### src/rtl/seq_addsub_unit_pkg.sv
// Shared types and helpers for the sequential adder/subtractor.
// Latency: none (declarations only).
// Backpressure: none (declarations only).
package seq_addsub_pkg;

    typedef enum logic [1:0] {
        ST_IDLE = 2'd0,
        ST_RUN  = 2'd1,
        ST_DONE = 2'd2
    } state_t;

    // Digit counter width: clog2(width/digit), never narrower than one bit.
    function automatic int cnt_width(input int width, input int digit);
        int n;
        n = width / digit;
        return (n > 1) ? $clog2(n) : 1;
    endfunction

endpackage

### src/rtl/seq_addsub_unit_if.sv
// Start/done request bus between the operand registers and the add/sub unit.
// Latency: none (wires only).
// Backpressure: start is only honoured while the unit is idle (busy low).
interface seq_addsub_unit_if #(
    parameter int WIDTH = 8
);
    logic             start;
    logic             op_sub;
    logic [WIDTH-1:0] a;
    logic [WIDTH-1:0] b;
    logic             cin;
    logic             busy;
    logic             done;
    logic [WIDTH-1:0] result;
    logic             cout;
    logic             ovf;
    logic             zero;

    modport master (
        output start, op_sub, a, b, cin,
        input  busy, done, result, cout, ovf, zero
    );

    modport slave (
        input  start, op_sub, a, b, cin,
        output busy, done, result, cout, ovf, zero
    );
endinterface

### src/rtl/seq_addsub_unit_digit_slice_add.sv
// DIGIT-bit ripple adder built from full-adder cells; exposes MSB carry-in for overflow.
// Latency: combinational.
// Backpressure: none.
module digit_slice_add #(
    parameter int DIGIT = 2
) (
    input  logic [DIGIT-1:0] a_i,
    input  logic [DIGIT-1:0] b_i,
    input  logic             cin_i,
    output logic [DIGIT-1:0] sum_o,
    output logic             cout_o,
    output logic             cmsb_o
);
    logic [DIGIT:0] c;

    assign c[0] = cin_i;

    for (genvar i = 0; i < DIGIT; i++) begin : g_fa
        assign sum_o[i] = a_i[i] ^ b_i[i] ^ c[i];
        assign c[i+1]   = (a_i[i] & b_i[i]) | (c[i] & (a_i[i] ^ b_i[i]));
    end

    assign cout_o = c[DIGIT];
    assign cmsb_o = c[DIGIT-1];
endmodule

### src/rtl/seq_addsub_unit.sv
// Multi-cycle add/subtract, DIGIT bits per clock LSB first. Optional macro: SEQ_ADDSUB_SATURATE_EN.
// Latency: done pulses WIDTH/DIGIT+1 cycles after the start is accepted.
// Backpressure: start ignored while busy; results held until the next accepted start.
module seq_addsub_unit
    import seq_addsub_pkg::*;
#(
    parameter int WIDTH = 8,
    parameter int DIGIT = 2
) (
    input  logic                  clk,
    input  logic                  rst_n,
    seq_addsub_unit_if.slave      bus_if
);
    localparam int N  = WIDTH / DIGIT;
    localparam int CW = cnt_width(WIDTH, DIGIT);
    localparam logic [CW-1:0] LAST = CW'(N - 1);

    state_t            state_q, state_d;
    logic [WIDTH-1:0]  a_sh_q, a_sh_d;
    logic [WIDTH-1:0]  b_sh_q, b_sh_d;
    logic [WIDTH-1:0]  res_sh_q, res_sh_d;
    logic              carry_q, carry_d;
    logic [CW-1:0]     cnt_q, cnt_d;
    logic [WIDTH-1:0]  result_q, result_d;
    logic              cout_q, cout_d;
    logic              ovf_q, ovf_d;
    logic              zero_q, zero_d;

    logic [DIGIT-1:0]       slice_sum;
    logic                   slice_cout;
    logic                   slice_cmsb;
    logic [WIDTH+DIGIT-1:0] res_cat;
    logic [WIDTH-1:0]       res_next;
    logic [WIDTH-1:0]       res_final;
    logic                   ovf_raw;

    digit_slice_add #(.DIGIT(DIGIT)) u_slice (
        .a_i    (a_sh_q[DIGIT-1:0]),
        .b_i    (b_sh_q[DIGIT-1:0]),
        .cin_i  (carry_q),
        .sum_o  (slice_sum),
        .cout_o (slice_cout),
        .cmsb_o (slice_cmsb)
    );

    // New digit enters at the MSB end; after N steps the word is fully aligned.
    assign res_cat  = {slice_sum, res_sh_q};
    assign res_next = WIDTH'(res_cat >> DIGIT);
    assign ovf_raw  = slice_cmsb ^ slice_cout;

`ifdef SEQ_ADDSUB_SATURATE_EN
    // Overflow flips the sign bit, so the wrapped sign tells which limit to clamp to.
    assign res_final = ovf_raw ? {~res_next[WIDTH-1], {(WIDTH-1){res_next[WIDTH-1]}}}
                               : res_next;
`else
    assign res_final = res_next;
`endif

    // State and datapath registers, cleared on async reset (aborts any operation).
    always_ff @(posedge clk or negedge rst_n) begin
        if (!rst_n) begin
            state_q  <= ST_IDLE;
            a_sh_q   <= '0;
            b_sh_q   <= '0;
            res_sh_q <= '0;
            carry_q  <= 1'b0;
            cnt_q    <= '0;
            result_q <= '0;
            cout_q   <= 1'b0;
            ovf_q    <= 1'b0;
            zero_q   <= 1'b0;
        end else begin
            state_q  <= state_d;
            a_sh_q   <= a_sh_d;
            b_sh_q   <= b_sh_d;
            res_sh_q <= res_sh_d;
            carry_q  <= carry_d;
            cnt_q    <= cnt_d;
            result_q <= result_d;
            cout_q   <= cout_d;
            ovf_q    <= ovf_d;
            zero_q   <= zero_d;
        end
    end

    // Next-state and datapath steering: capture in IDLE, one digit per RUN cycle.
    always_comb begin
        state_d  = state_q;
        a_sh_d   = a_sh_q;
        b_sh_d   = b_sh_q;
        res_sh_d = res_sh_q;
        carry_d  = carry_q;
        cnt_d    = cnt_q;
        result_d = result_q;
        cout_d   = cout_q;
        ovf_d    = ovf_q;
        zero_d   = zero_q;
        case (state_q)
            ST_IDLE: begin
                if (bus_if.start) begin
                    a_sh_d   = bus_if.a;
                    b_sh_d   = bus_if.op_sub ? ~bus_if.b : bus_if.b;
                    carry_d  = bus_if.op_sub ? 1'b1 : bus_if.cin;
                    res_sh_d = '0;
                    cnt_d    = '0;
                    state_d  = ST_RUN;
                end
            end
            ST_RUN: begin
                a_sh_d   = a_sh_q >> DIGIT;
                b_sh_d   = b_sh_q >> DIGIT;
                res_sh_d = res_next;
                carry_d  = slice_cout;
                cnt_d    = cnt_q + CW'(1);
                if (cnt_q == LAST) begin
                    result_d = res_final;
                    cout_d   = slice_cout;
                    ovf_d    = ovf_raw;
                    zero_d   = (res_final == '0);
                    state_d  = ST_DONE;
                end
            end
            ST_DONE: begin
                state_d = ST_IDLE;
            end
            default: begin
                state_d = ST_IDLE;
            end
        endcase
    end

    assign bus_if.busy   = (state_q != ST_IDLE);
    assign bus_if.done   = (state_q == ST_DONE);
    assign bus_if.result = result_q;
    assign bus_if.cout   = cout_q;
    assign bus_if.ovf    = ovf_q;
    assign bus_if.zero   = zero_q;
endmodule

### src/flat_wrapper.sv
// flat-port wrapper written by rule: the top's interface ports become plain ports
module seq_addsub_unit_flat import seq_addsub_pkg::*;
#(
    parameter int WIDTH = 8,
    parameter int DIGIT = 2
)
  (clk, rst_n, bus_if_start, bus_if_op_sub, bus_if_a, bus_if_b, bus_if_cin, bus_if_busy, bus_if_done, bus_if_result, bus_if_cout, bus_if_ovf, bus_if_zero);
  seq_addsub_unit_if #(.WIDTH(WIDTH)) bus_if_i ();
  input  logic clk;
  input  logic rst_n;
  input wire logic [$bits(bus_if_i.start)-1:0] bus_if_start;
  input wire logic [$bits(bus_if_i.op_sub)-1:0] bus_if_op_sub;
  input wire logic [$bits(bus_if_i.a)-1:0] bus_if_a;
  input wire logic [$bits(bus_if_i.b)-1:0] bus_if_b;
  input wire logic [$bits(bus_if_i.cin)-1:0] bus_if_cin;
  output wire logic [$bits(bus_if_i.busy)-1:0] bus_if_busy;
  output wire logic [$bits(bus_if_i.done)-1:0] bus_if_done;
  output wire logic [$bits(bus_if_i.result)-1:0] bus_if_result;
  output wire logic [$bits(bus_if_i.cout)-1:0] bus_if_cout;
  output wire logic [$bits(bus_if_i.ovf)-1:0] bus_if_ovf;
  output wire logic [$bits(bus_if_i.zero)-1:0] bus_if_zero;
  assign bus_if_i.start = bus_if_start;
  assign bus_if_i.op_sub = bus_if_op_sub;
  assign bus_if_i.a = bus_if_a;
  assign bus_if_i.b = bus_if_b;
  assign bus_if_i.cin = bus_if_cin;
  assign bus_if_busy = bus_if_i.busy;
  assign bus_if_done = bus_if_i.done;
  assign bus_if_result = bus_if_i.result;
  assign bus_if_cout = bus_if_i.cout;
  assign bus_if_ovf = bus_if_i.ovf;
  assign bus_if_zero = bus_if_i.zero;
  seq_addsub_unit #(.WIDTH(WIDTH), .DIGIT(DIGIT)) u_core (.clk(clk), .rst_n(rst_n), .bus_if(bus_if_i));
endmodule
### config.mk
export PLATFORM = ihp-sg13g2
export DESIGN_NAME = seq_addsub_unit_flat
export DESIGN_NICKNAME = d
export VERILOG_FILES = /design/src/rtl/seq_addsub_unit_pkg.sv /design/src/rtl/seq_addsub_unit_if.sv /design/src/rtl/seq_addsub_unit_digit_slice_add.sv /design/src/rtl/seq_addsub_unit.sv /design/src/flat_wrapper.sv
export SDC_FILE = /design/constraint.sdc
export NUM_CORES = 1
export LEC_CHECK = 0
export ABC_AREA = 1
export BUFFER_PORTS_ARGS = -buffer_cell sg13g2_buf_4
export CELL_PAD_IN_SITES_DETAIL_PLACEMENT = 1
export CELL_PAD_IN_SITES_GLOBAL_PLACEMENT = 2
export CORE_MARGIN = 30
export CORE_UTILIZATION = 39
export CTS_BUF_LIST = sg13g2_buf_16
export CTS_CLUSTER_DIAMETER = 30
export DETAILED_ROUTE_END_ITERATION = 10
export PLACE_DENSITY = 0.86
export SYNTH_ARGS = -nofsm -noshare
export SYNTH_HDL_FRONTEND = slang
export SYNTH_SLANG_ARGS = --single-unit
### constraint.sdc
create_clock -name clk -period 1.9 [get_ports clk]
set_input_delay 0 -clock clk [delete_from_list [all_inputs] [get_ports clk]]
set_output_delay 0 -clock clk [all_outputs]
set_load 0.02 [all_outputs]
# After elaboration in Yosys (flattened, before gate mapping)
# Index checks and enable logic that the tools add are counted.
# word_totals
out_inout_bits	13
register_bits	40
# classes
mux	15
reduce_logical	7
bitwise_logic	12
n_addsub	1
n_eq_ne	5
# ops
operator	n
one-hot mux 8 bit (2 select lines)	3
2-to-1 mux 8 bit	4
zero test 8 bit	1
NOT 8 bit	1
one-hot mux 2 bit (2 select lines)	2
2-to-1 mux 2 bit	3
AND reduction 2 bit	3
bitwise XOR 1 bit	5
bitwise AND 1 bit	4
equality test 2 bit (second input constant)	2
nonzero test 2 bit	2
adder 2 x 1 -> 2 bit (second input constant)	1
equality test 2 x 1 -> 1 bit (second input constant)	1
zero test 2 bit	1
2-to-1 mux 1 bit	2
inequality test 2 x 1 -> 1 bit (second input constant)	1
inequality test 2 bit (second input constant)	1
OR 1 bit	2
one-hot mux 1 bit (2 select lines)	1

# Longest topological paths before layout
# Gate-level depths: netlist of the first run.
# depth
word_depth	6
ltp_mapped	8
ltp_nobuf	8

# Modules after synthesis
# Synthesis of the first run repeated with hierarchy kept, for this count alone.
# hier_totals
hier_cells	242
hier_area_um2	3559.9
# by_module_without_submodules
module	area_each_um2	cells_each	n_inst
seq_addsub_unit	3420.1	225	1
digit_slice_add	139.7	17	1

# Worst setup path after synthesis of the first run
# No wires, ideal clock.
# synth_path
path_type	flip-flop to flip-flop
startpoint	register u_core.state_q[0]
endpoint	register u_core.cout_q, in the netlist u_core.bus_if.cout
required_ps	1777
synth_period_minus_slack_ps	872
stages_incl_launch_ff	7
setup_slack_ps	1028
setup_time_ps	123
t_arrival_ps	749
cell_sequence	dfrbpq_1 buf_8 nand2_2 nor3_2 buf_8 nor2_1 a21oi_1
# synth_via
elab_chain_cells	2
# synth_rtl
item	line	text
start: declaration	seq_addsub_unit.sv:18	state_t state_q, state_d;
start signal: assignment	seq_addsub_unit.sv:73	state_q <= state_d;
equality test 2 x 1 -> 1 bit	seq_addsub_unit.sv:98	case (state_q)
AND reduction 2 bit (no source line)	n/a	
end signal: assignment	seq_addsub_unit.sv:80	cout_q <= cout_d;
end: declaration	seq_addsub_unit.sv:25	logic cout_q, cout_d;
# Every way passes these cells.
# A chain may end at the register's enable or synchronous reset.

# Worst setup path after layout of the first run
# layout_path
startpoint	register u_core.state_q[1]
endpoint	register u_core.result_q[6], in the netlist u_core.bus_if.result[6]
# layout_via
elab_chain_cells	2
# layout_rtl
item	line	text
equality test 2 x 1 -> 1 bit	seq_addsub_unit.sv:98	
AND reduction 2 bit (no source line)	n/a	
end signal: assignment	seq_addsub_unit.sv:79	result_q <= result_d;
end: declaration	seq_addsub_unit.sv:24	logic [WIDTH-1:0] result_q, result_d;
# Every way passes these cells.

==> results of run 1 <==
sequential cells by signal, summed over array words and instances, names as in the netlist:
signal / cells
u_core.bus_if.zero: 1
u_core.b_sh_q: 8
u_core.bus_if.cout: 1
u_core.bus_if.result: 8
u_core.bus_if.ovf: 1
u_core.state_q: 2
u_core.a_sh_q: 8
u_core.res_sh_q: 6
u_core.cnt_q: 2
u_core.carry_q: 1
worst paths after layout:
| kind | slack, ns | depth (start not counted) | from | to |
|---|---|---|---|---|
| setup reg to reg | 0.70 | 7 | u_core.state_q[1] | u_core.bus_if.result[6] |
| max in group asynchronous | 1.25 | 4 | rst_n | u_core.a_sh_q[5] |
| setup / recovery | 0.70 | 7 | u_core.state_q[1] | u_core.bus_if.result[6] |
| min in group asynchronous | 0.03 | 1 | rst_n | u_core.bus_if.cout |
| hold reg to reg | 0.29 | 2 | u_core.res_sh_q[4] | u_core.res_sh_q[4] |
| hold / removal | 0.02 | 3 | bus_if_a[7] | u_core.a_sh_q[7] |
stage by stage:
step	cells	utilization, %
CTS	251	50.8
detailed placement	239	45.5
global placement	239	45.5
finish	251	50.8
global route	251	50.8
floorplan	196	-
worst reg2reg max path, delay by kind of cell (launching register included):
kind                   cells  stage delay (ns)
AOI/OAI and AO/OA          1             0.08
buffers and inverters      3             0.43
DFF                        1             0.16
and+or+nand+nor            3             0.40
routing by layer:
layer   track usage [%]  wire (um)  vias to the layer above
Metal5                0          0                        -
Metal1                -          -                      777
Metal4                0          0                        0
Metal3             5.79       2410                        0
Metal2             11.5       3920                      585
layout make-up:
type / count / area share [%]
Clock buffer: 9 / 9.77
Clock inverter: 2 / 0.261
Inverter: 29 / 3.82
Multi-Input combinational cell: 121 / 26.6
Sequential cell: 38 / 44.6
Timing Repair Buffer: 52 / 15.0
cell families after synthesis:
group	after synthesis	synth area share, %
DFF	38	57.7
xor gates and xnor gates	10	4.50
buffers and inverters	37	7.93
AOI/OAI and AO/OA	55	15.8
muxes	2	1.12
and+or+nand+nor	54	12.9
where the power goes:
group	internal [W]	total [W]	switching, W
registers	0.00161	0.00173	0.000119
logic	0.000417	0.00106	0.000648
clock network	0.000690	0.000954	0.000264
cells in the final DEF, fill, tap and decap left out, types with 2 or more instances in the layout:
master | netlist | routed
dfrbpq_1 | 38 | 38
buf_4 | 0 | 33
nand2_1 | 31 | 31
inv_1 | 28 | 30
o21ai_1 | 29 | 29
a21oi_1 | 19 | 19
buf_1 | 3 | 17
nor2_1 | 14 | 14
buf_16 | 0 | 9
xor2_1 | 8 | 8
a22oi_1 | 7 | 7
xnor2_1 | 2 | 2
nand3_1 | 2 | 2
nor2b_1 | 2 | 2
nor3_1 | 2 | 2
mux2_1 | 2 | 2
==> reports/results.tsv, run 1 <==
stage	metric	value	unit
layout	diodes	0	
place	placed_cell_area	3740	um2
yosys	netlist_top_cells_count	dfrbpq_1 (38), nand2_1 (31), o21ai_1 (29)	
grt	grt_pass1_vias	1565	
sta	setup_tns	0	ns
floorplan	die-area	22800	um2
place	port_buffers	33	
floorplan	core_area	8230	um2
sta	rsz0062_at_grt	false	
cts	tritoncts	done	
cts	cts_setup_buffers	0	
setup_path	path_buf_inv	3	
cts	cts.sinks	38	
sta	max_freq	836	MHz
yosys	yosysTopAreaCellShare	57.7	%
grt	grt_max_degree	9	
place	dpl_worst_slack	0.703	ns
yosys	netlist_top_cells_area	dfrbpq_1 (58%), o21ai_1 (8.2%), nand2_1 (7.0%)	
routing	wl_per_cell	25.2	um
sta	finalHoldViolations	0	
cts	cts_hold_buf	1	
cts	htree_num_levels	3	
routing	wirelength	6.33	mm
setup_path	worstPathRequired	1.93	ns
yosys	syn_nets	217	
yosys	seq_area_frac_synth	57.7	%
worst_hold_path	hold_path_class	input port to register	
cts	clockBufferDepth	2	
grt	grt_pass1_wl	10.1	mm
grt	grt_usage	4.15	%
setup_path	arrival	1.22	ns
floorplan	die_y	151	um
pwr	power.leakage	258	nW
sta	finalWorstPathRequiredPeriod	1.20	ns
cts	clk_pin_slew	0.02	ns
setup_path	max_stage_delay	0.25	ns
routing	ant_nets	0	
setup_path	crit_path_end_kind	register	
setup_path	crit_path_top_delay_cell	nor3_2	
sta	clock_skew	0.00168	ns
routing	drc	0	
grt	grt-ovfl-total	0	
yosys	ys.flop_type	dfrbpq_1	
cts	cts_buffers	9	
routing	vias	1362	
setup_path	cpLargestDelayFamily	buffers and inverters	
yosys	avgSynthCellArea	16.5	um2
floorplan	num_rows	24	
pwr	peakVddDrop	5.53	mV
run_status	status	completed	
sta	relSlewSlack	87.2	%
sta	drv_fanout	0	
floorplan	io_pins	34	
yosys	synth_cell_types	20	
layout	nNetsFinal	272	
routing	drt-pass1-iter-count	4	
sta	worstMarginPinSlew	0.321	ns
layout	area_growth_syn_to_layout	29.5	%
pwr	finalPower	0.00375	W
layout	seqCellArea	1860	um2
sta	holdWs	0.0161	ns
sta	timing.final.ws_setup	0.704	ns
yosys	netlist_instances	196	
yosys	syn_area	3230	um2
run	maxCapViolCount	0	
setup_path	criticalPathCategory	register to register	
cts	root_buffer	buf_16	
pwr	power_density	896	nW/um2
layout	final_area	4180	um2
layout	drive_gt1_share	18.3	%
yosys	synth.largest_area_cell	dfrbpq_1	
layout	fill_cells	555	
setup_path	path_cells	inv_1 > nand2_2 > buf_1 > nor3_2 > buf_1 > nor2_1 > a21oi_1	
sta	slew_violations	0	
setup_path	cp_max_fo	8	
yosys	ys.warnings.count	1	
sta	post-route-period-util	63.0	%
cts	clk_latency	0.16	ns
floorplan	die-width	151	um
cts	ctsResizeCount	0	
sta	setup_violations	0	
place	dpl.hpwl	4.92	mm
setup_path	critPathMostFrequentCell	buf_1	
routing	viasPerCell	5.43	
yosys	yosysMostFrequentCell	dfrbpq_1	
yosys	ys_ff_latch	38	
grt	grt_antenna_before_repair	0	
routing	drtIter0Drc	67	
floorplan	start_util	39.2	%
layout	multi_input_area	1110	um2
floorplan	tap_cells	0	
place	place_congestion	0.485	
setup_path	start_kind	register	
Power figures use the tool's default switching activity.
==> run 2: changes to the inputs <==
--- a/config.mk
+++ b/config.mk
@@ -5,16 +5,16 @@
 export SDC_FILE = /design/constraint.sdc
 export NUM_CORES = 1
 export LEC_CHECK = 0
-export ABC_AREA = 1
+export ABC_AREA = 0
 export BUFFER_PORTS_ARGS = -buffer_cell sg13g2_buf_4
 export CELL_PAD_IN_SITES_DETAIL_PLACEMENT = 1
 export CELL_PAD_IN_SITES_GLOBAL_PLACEMENT = 2
 export CORE_MARGIN = 30
-export CORE_UTILIZATION = 39
+export CORE_UTILIZATION = 38
 export CTS_BUF_LIST = sg13g2_buf_16
 export CTS_CLUSTER_DIAMETER = 30
 export DETAILED_ROUTE_END_ITERATION = 10
-export PLACE_DENSITY = 0.86
+export PLACE_DENSITY = 0.81
 export SYNTH_ARGS = -nofsm -noshare
 export SYNTH_HDL_FRONTEND = slang
 export SYNTH_SLANG_ARGS = --single-unit
==> constraint.sdc (replaced) <==
create_clock -name clk -period 1.2 [get_ports clk]
set_input_delay 0 -clock clk [delete_from_list [all_inputs] [get_ports clk]]
set_output_delay 0 -clock clk [all_outputs]
set_load 0.02 [all_outputs]
==> run 2 against run 1 <==
Compared with the run above: sequential share of layout area is 0.35 points lower; register-to-register slack worse by 0.56 ns; hold slack better by 0.035 ns; first-iteration DRC count is 19% higher; synthesized area is 2.5% higher; power is 54% higher; non-clock buffer count is 2 higher; critical path type unchanged.
==> reports/results.tsv, run 2 <==
stage	metric	value	unit	change
run_status	status	completed		
cts	cts_setup_buffers	0		unchanged
yosys	netlist_instances	180		-8.2%
cts	htree_num_levels	3		unchanged
cts	cts_hold_buf	0		-1
pwr	pwr-share-seq	47.6	%	+1.5 points
pwr	intPower	0.00430	W	+58%
floorplan	io_pins	34		unchanged
floorplan	num_rows	24		unchanged
routing	ant_nets	0		unchanged
sta	slew_violations	0		unchanged
cts	root_buffer	buf_16		
yosys	ys_ff_latch	38		unchanged
layout	area_growth_syn_to_layout	27.2	%	
routing	viasPerCell	6.28		+16%
routing	wl_per_cell	28.5	um	+13%
sta	finalWorstPathRequiredPeriod	1.05	ns	-0.142 ns
place	dpl.hpwl	5.29	mm	+7.4%
cts	tritoncts	done		
pwr	switching_share	25.7	%	-1.9 points
floorplan	die_y	153	um	+1.6%
floorplan	start_util	39.4	%	+0.16 points
cts	cts.sinks	38		unchanged
floorplan	die-width	153	um	+1.6%
grt	grt_usage	4.02	%	-0.13 points
yosys	synth_cell_types	26		+30%
place	place_inst	221		-7.5%
routing	wirelength	6.61	mm	+4.4%
sta	setup_tns	0	ns	unchanged
setup_path	path_cells	nor2b_2 > nand3_1 > buf_1 > mux2_1		
yosys	syn_nets	201		-7.4%
layout	drive_gt1_share	19.8	%	+1.5 points
yosys	avgSynthCellArea	18.4	um2	+12%
yosys	ys.flop_type	dfrbpq_1		
grt	grt_use_metal2	9.80	%	-1.7 points
layout	final_cells	232		-7.6%
grt	top_usage_layer	Metal2		
place	place_congestion	0.528		+8.9%
sta	finalHoldViolations	0		unchanged
setup_path	worst-r2r-setup-slack	0.15	ns	-0.56 ns
routing	drt-pass1-iter-count	4		unchanged
run	maxCapViolCount	0		unchanged
sta	post-route-period-util	87.8	%	+25 points
grt	use_metal4	0	%	unchanged
routing	drtIter0Drc	80		+19%
setup_path	ff2ff_path_depth	4		-3
yosys	netlist_top_cells_count	dfrbpq_1 (38), o21ai_1 (21), a22oi_1 (19)		
setup_path	start_kind	register		
yosys	netlist_top_cells_area	dfrbpq_1 (56%), a22oi_1 (6.2%), o21ai_1 (5.8%)		
sta	drv_fanout	0		unchanged
floorplan	tap_cells	0		unchanged
setup_path	reg2reg_from	u_core.state_q[0]		
routing	drc	0		unchanged
place	port_buffers	33		unchanged
routing	vias	1456		+6.9%
cts	clk_latency	0.16	ns	about the same
yosys	yosysMostFrequentCell	dfrbpq_1		
sta	max_freq	949	MHz	+13%
layout	fill_cells	559		+0.72%
layout	seqCellArea	1860	um2	unchanged
pwr	peakVddDrop	10.4	mV	+89%
sta	clock_skew	0.00255	ns	+0.000866 ns
grt	grt-ovfl-total	0		unchanged
grt	grt_pass1_wl	10.7	mm	+5.4%
cts	ctsResizeCount	0		unchanged
yosys	synth.largest_area_cell	dfrbpq_1		
pwr	power.leakage	273	nW	+5.5%
yosys	syn_area	3310	um2	+2.5%
cts	clockBufferDepth	2		unchanged
layout	final_common_cell	dfrbpq_1		
grt	grt_pass1_vias	1547		-1.2%
setup_path	cp_max_fo	7		-1
layout	multi_input_area	1240	um2	+12%
setup_path	regToRegEndpoint	u_core.bus_if.result[3]		
grt	use_metal3	6.62	%	+0.83 points
layout	utilization	50.1	%	-0.66 points
floorplan	die-area	23500	um2	+3.1%
pwr	p_sw	0.00148	W	+44%
pwr	comb_power_share	26.6	%	-1.8 points
setup_path	max_stage_delay	0.23	ns	-0.02 ns
setup_path	crit_path_end_kind	register		
setup_path	worstPathRequired	1.24	ns	-0.69 ns
cts	clk_pin_slew	0.02	ns	about the same
sta	rsz0062_at_grt	false		
pwr	power_density	1370	nW/um2	+53%
setup_path	crit_path_top_delay_cell	dfrbpq_1		
yosys	ys.warnings.count	1		unchanged
yosys	seq_area_frac_synth	56.3	%	-1.4 points
floorplan	core_area	8400	um2	+2.1%
sta	worstMarginPinSlew	0.346	ns	+0.0247 ns
grt	grt_max_degree	9		unchanged
layout	nNetsFinal	253		-7.0%
setup_path	arrival	1.09	ns	-0.13 ns
sta	setup_violations	0		unchanged
layout	final_cell_mix	dfrbpq_1 (38), buf_4 (33), o21ai_1 (21), a22oi_1 (19), buf_1 (19)		
setup_path	criticalPathCategory	register to register		
pwr	clkPwrFrac	25.8	%	+0.3 points
cts	cts_buffers	9		unchanged
worst_hold_path	hold_path_class	input port to async pin		
yosys	yosysTopAreaCellShare	56.3	%	-1.4 points
sta	relSlewSlack	86.2	%	-0.98 points
layout	diodes	0		unchanged
grt	grt_antenna_before_repair	0		unchanged
## run 2: changes by cell type after synthesis, moves of 3 or more
| cell | delta |
|---|---|
| nand2_1 | -15 |
| nand2b_1 | +4 |
| inv_1 | -20 |
| o21ai_1 | -8 |
| a21oi_1 | -8 |
| buf_1 | +5 |
| xnor2_1 | +3 |
| nor2_1 | -7 |
| mux2_1 | +6 |
| a22oi_1 | +12 |
| and2_1 | +9 |
## run 2: cell families (layout without fill, tap and decap cells)
group	after synthesis	in the layout	share of synthesized area, %
xor+xnor	12	12	5.26
simple gates	47	47	12.0
buf+inv	22	74	6.25
flops	38	38	56.3
compound gates	53	53	15.8
mux	8	8	4.39
## run 2: area by class of cell
| type | count | share of cell area (%) |
|---|---|---|
| timing repair buffer | 54 | 15.1 |
| inverter | 9 | 1.29 |
| multi-input combinational | 120 | 29.5 |
| sequential | 38 | 44.2 |
| clock inverter | 2 | 0.259 |
| clock buffer | 9 | 9.69 |
## run 2: worst max-delay path by stage
stage / start / endpoint / depth (start not counted)
2_1_floorplan: u_core.state_q[0] / u_core.bus_if.zero / 8
3_3_place_gp: u_core.state_q[0] / u_core.bus_if.result[2] / 4
3_5_place_dp: u_core.state_q[0] / u_core.bus_if.result[3] / 4
4_1_cts: u_core.state_q[0] / u_core.bus_if.result[3] / 4
5_1_grt: u_core.state_q[0] / u_core.bus_if.result[3] / 4
6_report: u_core.state_q[0] / u_core.bus_if.result[3] / 4
## run 2: worst max-delay path: cells and delay by family, from the launching register on
| kind | cells | cell delay [ns] |
|---|---|---|
| simple gates | 2 | 0.34 |
| flops | 1 | 0.23 |
| mux | 1 | 0.17 |
| buf+inv | 1 | 0.20 |
## run 2: metrics by stage
stage,hold slack (ns),setup slack (ns),cell area [um2],power (W)
after global routing,0.0441,0.0655,4210,0.00607
after global placement,0.210,0.219,3790,0.00423
after floorplan,0.0970,0.242,3310,0.00380
after detailed placement,0.212,0.143,3790,0.00433
after CTS,0.0433,0.142,4210,0.00584
final,0.0512,0.146,4210,0.00578
## run 2: power groups by stage
stage               combinational, W  clock [W]  sequential [W]
floorplan                    0.00104          0         0.00276
global placement             0.00149          0         0.00274
detailed placement           0.00155          0         0.00277
CTS                          0.00157    0.00151         0.00276
global route                 0.00172    0.00156         0.00280
finish                       0.00154    0.00149         0.00275
## run 2: per-layer routing
metal   wire, um  part of all wire, %  up-vias
Metal3      2990                   45        6
Metal2      3600                   55      688
Metal4        14                 0.21        0
Metal5         0                    0        -
Metal1         -                    -      762
